**src/rtl/seq_mult.sv**
```systemverilog
// seq_mult: sequential shift-add multiplier with an unsigned or two's-complement operand mode.
// Ports: clk, rst (async, active-high); in_valid/in_ready + a, b, signed_mode (operand handshake);
//        out_valid/out_ready + product (result handshake); busy (high while computing or holding).
// Latency: W edges from accept to out_valid. One result per W+2 cycles. Result held until out_ready.
module seq_mult #(
  parameter int W = 8
) (
  input  logic           clk,
  input  logic           rst,
  input  logic           in_valid,
  output logic           in_ready,
  input  logic [W-1:0]   a,
  input  logic [W-1:0]   b,
  input  logic           signed_mode,
  output logic           out_valid,
  input  logic           out_ready,
  output logic [2*W-1:0] product,
  output logic           busy
);

  localparam int CW = (W > 1) ? $clog2(W) : 1;
  localparam logic [W-1:0]   ONE_W  = {{(W-1){1'b0}}, 1'b1};
  localparam logic [2*W-1:0] ONE_2W = {{(2*W-1){1'b0}}, 1'b1};
  localparam logic [CW-1:0]  ONE_C  = {{(CW-1){1'b0}}, 1'b1};
  localparam logic [CW-1:0]  LAST_C = CW'(W - 1);

  typedef enum logic [1:0] {
    S_IDLE = 2'd0,
    S_CALC = 2'd1,
    S_DONE = 2'd2
  } state_t;

  state_t         state_q, state_d;
  logic [W-1:0]   mcand_q, mcand_d;
  logic [W-1:0]   mplier_q, mplier_d;
  logic [CW-1:0]  cnt_q, cnt_d;
  logic [2*W-1:0] acc_q, acc_d;
  logic [2*W-1:0] prod_q, prod_d;
  logic           neg_q, neg_d;

  logic [W-1:0]   a_mag, b_mag;
  logic [2*W-1:0] partial, acc_sum;

  // Operand magnitudes. Negating the most negative value wraps back to the
  // same bit pattern, which read as unsigned is exactly 2^(W-1), so no
  // special case is needed.
  always_comb begin
    a_mag = a;
    b_mag = b;
    if (signed_mode && a[W-1]) a_mag = (~a) + ONE_W;
    if (signed_mode && b[W-1]) b_mag = (~b) + ONE_W;
  end

  // One multiplier bit per cycle, LSB first.
  always_comb begin
    partial = {{W{1'b0}}, mcand_q} << cnt_q;
    acc_sum = acc_q;
    if (mplier_q[cnt_q]) acc_sum = acc_q + partial;
  end

  always_comb begin
    state_d  = state_q;
    mcand_d  = mcand_q;
    mplier_d = mplier_q;
    cnt_d    = cnt_q;
    acc_d    = acc_q;
    prod_d   = prod_q;
    neg_d    = neg_q;
    case (state_q)
      S_IDLE: begin
        if (in_valid) begin
          mcand_d  = a_mag;
          mplier_d = b_mag;
          neg_d    = signed_mode & (a[W-1] ^ b[W-1]);
          cnt_d    = '0;
          acc_d    = '0;
          state_d  = S_CALC;
        end
      end
      S_CALC: begin
        acc_d = acc_sum;
        cnt_d = cnt_q + ONE_C;
        if (cnt_q == LAST_C) begin
          // Final bit: the sum including this cycle's add is the magnitude.
          prod_d  = neg_q ? ((~acc_sum) + ONE_2W) : acc_sum;
          state_d = S_DONE;
        end
      end
      S_DONE: begin
        // Returning to IDLE takes this edge; a new accept waits for the next one.
        if (out_ready) state_d = S_IDLE;
      end
      default: state_d = S_IDLE;
    endcase
  end

  always_ff @(posedge clk or posedge rst) begin
    if (rst) begin
      state_q  <= S_IDLE;
      mcand_q  <= '0;
      mplier_q <= '0;
      cnt_q    <= '0;
      acc_q    <= '0;
      prod_q   <= '0;
      neg_q    <= 1'b0;
    end else begin
      state_q  <= state_d;
      mcand_q  <= mcand_d;
      mplier_q <= mplier_d;
      cnt_q    <= cnt_d;
      acc_q    <= acc_d;
      prod_q   <= prod_d;
      neg_q    <= neg_d;
    end
  end

  assign in_ready  = (state_q == S_IDLE);
  assign out_valid = (state_q == S_DONE);
  assign busy      = (state_q != S_IDLE);
  assign product   = prod_q;

endmodule

```
**config.mk**
```make
export PLATFORM = ihp-sg13g2
export DESIGN_NAME = seq_mult
export DESIGN_NICKNAME = d
export VERILOG_FILES = /design/src/rtl/seq_mult.sv
export SDC_FILE = /design/constraint.sdc
export NUM_CORES = 1
export LEC_CHECK = 0
export ABC_CLOCK_PERIOD_IN_PS = 3450
export BUFFER_PORTS_ARGS = -buffer_cell sg13g2_buf_2
export CAP_MARGIN = 30
export CORE_AREA = 35 35 176 179
export CTS_BUF_LIST = sg13g2_buf_4 sg13g2_buf_8 sg13g2_buf_16
export CTS_CLUSTER_DIAMETER = 150
export DETAILED_ROUTE_END_ITERATION = 10
export DIE_AREA = 0 0 211 214
export PLACE_DENSITY = 0.57
export RECOVER_POWER = 50
export SLEW_MARGIN = 20
export SYNTH_ARGS = -nofsm -noshare
export SYNTH_HDL_FRONTEND = slang
export SYNTH_SLANG_ARGS = --single-unit
```
**constraint.sdc**
```tcl
create_clock -name clk -period 3.45 [get_ports clk]
set_clock_uncertainty 0.1 [all_clocks]
set_input_delay 0 -clock clk [delete_from_list [all_inputs] [get_ports clk]]
set_output_delay 0 -clock clk [all_outputs]
set_load 0.005 [all_outputs]
```
# Yosys cells after proc, flatten, opt, wreduce, memory -nomap -nowiden
# Index checks and enable logic that the tools add are counted.
[word_totals]
in_bits = 21
elab_cells = 48
ff_bits = 54
out_inout_bits = 19
[classes]
shift = 1
n_mux = 14
n_bitwise = 5
n_addsub = 5
magnitude_cmp = 1
eq_ne = 6
reduce_logical = 9
[ops]
columns = ["op", "count"]
rows = [
  ["$mux W16", 3],
  ["$pmux W16 S2", 1],
  ["$add A16 B1 Y16 const B", 1],
  ["$add A16 B16 Y16", 1],
  ["$add A8 B1 Y8 const B", 2],
  ["$mux W8", 2],
  ["$not A16 Y16", 1],
  ["$not A8 Y8", 2],
  ["$shl A8 B3 Y16", 1],
  ["$mux W2", 3],
  ["$pmux W2 S3", 1],
  ["$pmux W3 S2", 1],
  ["$reduce_and A2 Y1", 3],
  ["$lt A3 B4 Y1 const B", 1],
  ["$ne A2 B2 Y1 const B", 2],
  ["$reduce_bool A2 Y1", 2],
  ["$add A3 B1 Y3 const B", 1],
  ["$bmux W1 S3", 1],
  ["$eq A3 B3 Y1 const B", 1],
  ["$mux W3", 1],
  ["$reduce_and A3 Y1", 1],
  ["$eq A2 B1 Y1 const B", 1],
  ["$eq A2 B2 Y1 const B", 1],
  ["$logic_and A1 B1 Y1", 2],
  ["5 further kinds", 5],
]

# Depth between registers and ports, before layout
[depth]
depth_word = 6
mapped_depth = 17
mapped_depth_nobuf = 14

# Worst setup path after synthesis
# Ideal clock, no wire load.
[synth_path]
path_type = "register -> register"
from = "register cnt_q[2]"
to = "register prod_q[15], in the netlist product[15]"
path_stages_with_launch = 16
synth_period_minus_slack_ps = 2701
path_buffers = 1
setup_ps = 121
t_required_ps = 3229
setup_slack_ps = 749
arrival_time_ps = 2480
cell_sequence = "dfrbpq_1 buf_16 mux2_2 mux4_1 and2_2 or4_1 a21oi_2 o21ai_1 a221oi_1 a221oi_1 or3_1 a221oi_1 xnor2_1 nor4_1 nand4_1 nand3_1"
[synth_via]
elab_chain_len = 6
word_cells_on_any_way = 10
classes_between = "2 x add/sub; 1 x eq/ne; 1 x shift; 4 x mux; 1 x bitwise; 1 x reduce/logical"
[synth_lines]
columns = ["element", "line", "rtl"]
rows = [
  ["from (decl)", "36", "logic [CW-1:0] cnt_q, cnt_d;"],
  ["from (signal assigned)", "110", "cnt_q <= cnt_d;"],
  ["$shl A8 B3 Y16 / $bmux W1 S3 (equally long branches)", "56, 58", ""],
  ["$add A16 B16 Y16 / $mux W1 (equally long branches)", "58", "if (mplier_q[cnt_q]) acc_sum = acc_q + partial;"],
  ["$mux W16", "58", ""],
  ["$not A16 Y16", "85", "prod_d = neg_q ? ((~acc_sum) + ONE_2W) : acc_sum;"],
  ["$add A16 B1 Y16", "85", ""],
  ["$mux W16", "85", ""],
  ["to (signal assigned)", "112", "prod_q <= prod_d;"],
  ["to (decl)", "38", "logic [2*W-1:0] prod_q, prod_d;"],
]
# Parallel ways exist; a longest one is shown, timed or not. The select of a mux whose other input is x is not followed.
# A chain may end at the register's enable or synchronous reset.

# Worst setup path in the final report
# Ends and elaborated chain as after synthesis.

==> results_tabular.tex <==
\begin{tabular}{lr}
\hline
Metric & Value \\
\hline
\multicolumn{2}{l}{\textbf{Outcome}} \\
\quad Outcome & finished, final reports clean \\
\multicolumn{2}{l}{\textbf{Timing}} \\
\quad RSZ-0062 raised after global routing & no \\
\quad Period utilisation layout & 0.911 \\
\quad Fin crit period & 3.14 ns \\
\quad Minimum hold slack & 0.0279 ns \\
\quad Fmax & 0.318 GHz \\
\quad Max-slew violation total from the final report & 0 \\
\quad Final Hold Vio Count & 0 \\
\quad Total negative setup slack & 0 ns \\
\quad Worst slew slack as a fraction of its limit & 0.830 \\
\quad Slew of the pin with the lowest slew margin & 0.427 ns \\
\quad Pins over their fanout limit & 0 \\
\quad Setup-failing EPs final & 0 \\
\multicolumn{2}{l}{\textbf{Synth}} \\
\quad Fraction of the mapped netlist area in simple logic gates & 0.296 \\
\quad Compound-gate portion of the synthesized area & 0.173 \\
\quad Dominant cells by area after synthesis & sg13g2\_dfrbpq\_1, sg13g2\_o21ai\_1, sg13g2\_nand2\_1 \\
\quad Number of distinct standard cells referenced by the synthesized netlist & 39 \\
\quad Summed instance area of the synthesized netlist & 8180 um2 \\
\quad Share of the synthesized area in the top cell type & 0.323 \\
\quad Xor-xnor portion of the synthesized cell area & 0.0727 \\
\quad Library cell occupying the most area in the post-synthesis netlist & sg13g2\_dfrbpq\_1 \\
\quad Combinational family with the most area after synthesis & simple AND/OR/NAND/NOR gates \\
\quad Synthesis-stage register bit count & 54 \\
\quad Post-synth top cells & sg13g2\_nand2\_1, sg13g2\_o21ai\_1, sg13g2\_dfrbpq\_1, sg13g2\_nor2\_1 \\
\quad Primary flip-flop cell chosen by synthesis mapping & sg13g2\_dfrbpq\_1 \\
\quad Post-synthesis mux area share & 0.0636 \\
\quad Average cell area after synthesis & 13.5 um2 \\
\quad Warnings, synthesis & 1 \\
\quad Synthesized netlist net count & 626 \\
\quad Share of synthesized area occupied by flip-flops and latches & 0.323 \\
\quad Cell count after synthesis & 605 \\
\quad Most frequent cell after synthesis & sg13g2\_nand2\_1 \\
\multicolumn{2}{l}{\textbf{Power and ir drop}} \\
\quad Leakage component of the power & 696 nW \\
\quad VDD IR-drop max & 12.8 mV \\
\quad Part of the power in the clock network & 0.093 \\
\quad Overall power consumption & 3.83 mW \\
\quad Psw & 1.58 mW \\
\quad Combinational share of power & 0.547 \\
\quad Internal power summed over all cells & 2.25 mW \\
\quad Power density relative to cell area & 421 nW/um2 \\
\quad Relative contribution of sequential cells to total power & 0.359 \\
\quad Fraction of power spent switching nets & 0.413 \\
\multicolumn{2}{l}{\textbf{Worst setup path}} \\
\quad Crit-path leading delay family & simple AND/OR/NAND/NOR gates \\
\quad Critical path required time & 3.41 ns \\
\quad WP buf/inv & 2 \\
\quad Max Fanout on Critical Path & 8 \\
\quad Critical path's largest stage delay & 0.37 ns \\
\quad Kind of end point of the critical path & flip-flop \\
\quad WP data arrival & 3.10 ns \\
\quad Crit path cell chain & buf\_2, buf\_1, nor2b\_1, a221oi\_1, nor3\_2, xnor2\_1, or3\_1, nor2\_1, a221oi\_1, nor2\_1, nor4\_1, nor4\_2, xnor2\_1, nor4\_1, nand4\_1, nand3\_1 \\
\quad Startpoint kind of the worst setup timing path & flip-flop \\
\quad Worst Setup Path Type & reg -> reg \\
\quad Critical path's slowest cell & sg13g2\_a221oi\_1 \\
\multicolumn{2}{l}{\textbf{Placed design}} \\
\quad Last weighted congestion value of the routability-driven placer & 0.521 \\
\quad Count of input and output buffers & 39 \\
\quad Placed Instances & 650 \\
\quad Half-perimeter wire length of the detailed placement result & 14.4 mm \\
\multicolumn{2}{l}{\textbf{Die}} \\
\quad Area of the die & 45,200 um2 \\
\quad Placeable core region & 19,700 um2 \\
\quad Chip width & 211 um \\
\quad Io pins & 40 \\
\quad Num tapcells & 0 \\
\quad Vertical die dimension & 214 um \\
\quad Site Rows & 37 \\
\quad Initial cell density of the core & 0.416 \\
\multicolumn{2}{l}{\textbf{Layout}} \\
\quad Number of standard cells in the layout, taps in and fillers out & 687 \\
\quad Combined area of the multi-input logic cells & 4960 um2 \\
\quad Fraction of final layout cells with drive strength greater than 1 & 0.0699 \\
\quad Area taken by flip-flops and latches & 2650 um2 \\
\quad Number of nets in the final layout & 708 \\
\quad Area growth syn-to-layout & 10.9\% \\
\quad Number of antenna cells inserted & 0 \\
\quad Filler instances & 1,238 \\
\quad Finished Core Util & 0.461 \\
\multicolumn{2}{l}{\textbf{Drt}} \\
\quad Drt first pass iters & 4 \\
\quad DR vias & 4,619 \\
\quad Sum of routed wire length over all layers & 17.9 mm \\
\quad Starting DRT DRC Count & 287 \\
\quad Vias per Instance & 6.72 \\
\quad Number of remaining DRC errors & 0 \\
\quad Post-DR wirelength/cell & 26.1 um \\
\quad Residual antenna-violating net count after detailed routing & 0 \\
\multicolumn{2}{l}{\textbf{Global routing}} \\
\quad Metal2 Usage GRT & 0.131 \\
\quad Global-route usage over all layers & 0.0525 \\
\quad Grt peak-use layer & Metal2 \\
\quad Wire length of the first global-routing pass & 28.7 mm \\
\quad Overall overflow remaining after global route & 0 \\
\quad Maximum number of pins on one net before global-route repair & 9 \\
\quad Number of global-route vias before repair & 4,577 \\
\quad Metal3 Track Usage GR & 0.0834 \\
\quad Number of antenna violations at the first check in global routing & 0 \\
\quad Metal4 track demand over resource in global routing & 0.000578 \\
\multicolumn{2}{l}{\textbf{Flow run}} \\
\quad \# Max-Cap Violations & 0 \\
\multicolumn{2}{l}{\textbf{CTS}} \\
\quad TritonCTS clock tree & built \\
\quad Clk sink count & 54 \\
\quad Clock Pin Slew Worst Setup and Hold Paths & 0.03 ns \\
\quad Root buffer selected by CTS & sg13g2\_buf\_8 \\
\quad Buffer depth of the longest clock path & 2 \\
\quad Number of buffers inserted during clock tree synthesis & 9 \\
\quad Insertion delay of the later-clocked pin in the worst-skew pair & 0.18 ns \\
\quad CTS H-Tree Depth & 3 \\
\multicolumn{2}{l}{\textbf{Worst hold path}} \\
\quad Worst min path class & in -> reg \\
\hline
\end{tabular}
==> repair_timing <==
action | CTS | global route
gates resized for setup | 0 | 1
setup endpoints to repair | 0 | 3
endpoints found under the hold margin | 20 | 0
setup buffers | 0 | 5
hold buffers | 21 | 0
==> kinds of logic after synthesis <==
| group | Yosys count |
|---|---|
| and+or+nand+nor | 271 |
| muxes | 23 |
| buffers and inverters | 76 |
| DFF | 54 |
| xor gates and xnor gates | 41 |
| AOI/OAI and AO/OA | 140 |
==> layout by cell type (no fill, tap or decap), types with 23 or more instances in the layout <==
cell and n:
sg13g2_nand3_1 29, sg13g2_buf_1 73, sg13g2_dfrbpq_1 54, sg13g2_buf_2 23, sg13g2_xnor2_1 35, sg13g2_o21ai_1 70
sg13g2_a21oi_1 31, sg13g2_nand2_1 76, sg13g2_inv_1 32, sg13g2_nor2_1 50
==> power by group through the flow <==
stage | combinational (mW) | sequential (mW) | clock [mW]
3_5_place_dp | 2.08 | 1.39 | 0
3_3_place_gp | 2.05 | 1.39 | 0
4_1_cts | 2.10 | 1.38 | 0.364
2_1_floorplan | 1.67 | 1.29 | 0
5_1_grt | 2.33 | 1.41 | 0.389
6_report | 2.09 | 1.38 | 0.356
==> through the flow <==
stage	setup WS (ns)	area [um2]
floorplan	0.749	8180
global placement	0.379	8500
detailed placement	0.241	8500
CTS	0.226	9060
global route	0.00274	9080
finish	0.306	9080
==> routing by layer <==
metal | wire length (um) | vias to the layer above
Metal1 | - | 2327
Metal2 | 9300 | 2157
Metal3 | 7950 | 133
Metal4 | 694 | 2
Metal5 | 1 | -
==> area by class of cell <==
class                      count  share of cell area
clock inverter                 2             0.00120
sequential                    54               0.291
clock buffer                   9              0.0234
inverter                      30              0.0180
timing repair buffer         117               0.119
multi-input combinational    475               0.547
==> flip-flops by register name (all words and copies together) (netlist names) <==
signal    flops
acc_q        16
cnt_q         3
mcand_q       8
mplier_q      8
neg_q         1
product      16
state_q       2
==> worst min-delay path, cell delays in order <==
cell and delay, ns:
sg13g2_buf_2 0.07, sg13g2_nand2_1 0.12, sg13g2_o21ai_1 0.09
==> path summary, 6_finish.rpt <==
kind	startpoint	to	slack [ns]	cells after the start
max	cnt_q[2]	product[15]	0.31	16
max reg2reg	cnt_q[2]	product[15]	0.31	16
min reg2reg	product[10]	product[10]	0.18	2
min in group asynchronous	rst	state_q[1]	0.38	3
max in group asynchronous	rst	acc_q[3]	2.11	6
min	in_valid	mplier_q[5]	0.03	3
No activity file was read; power rests on OpenSTA's default activity.
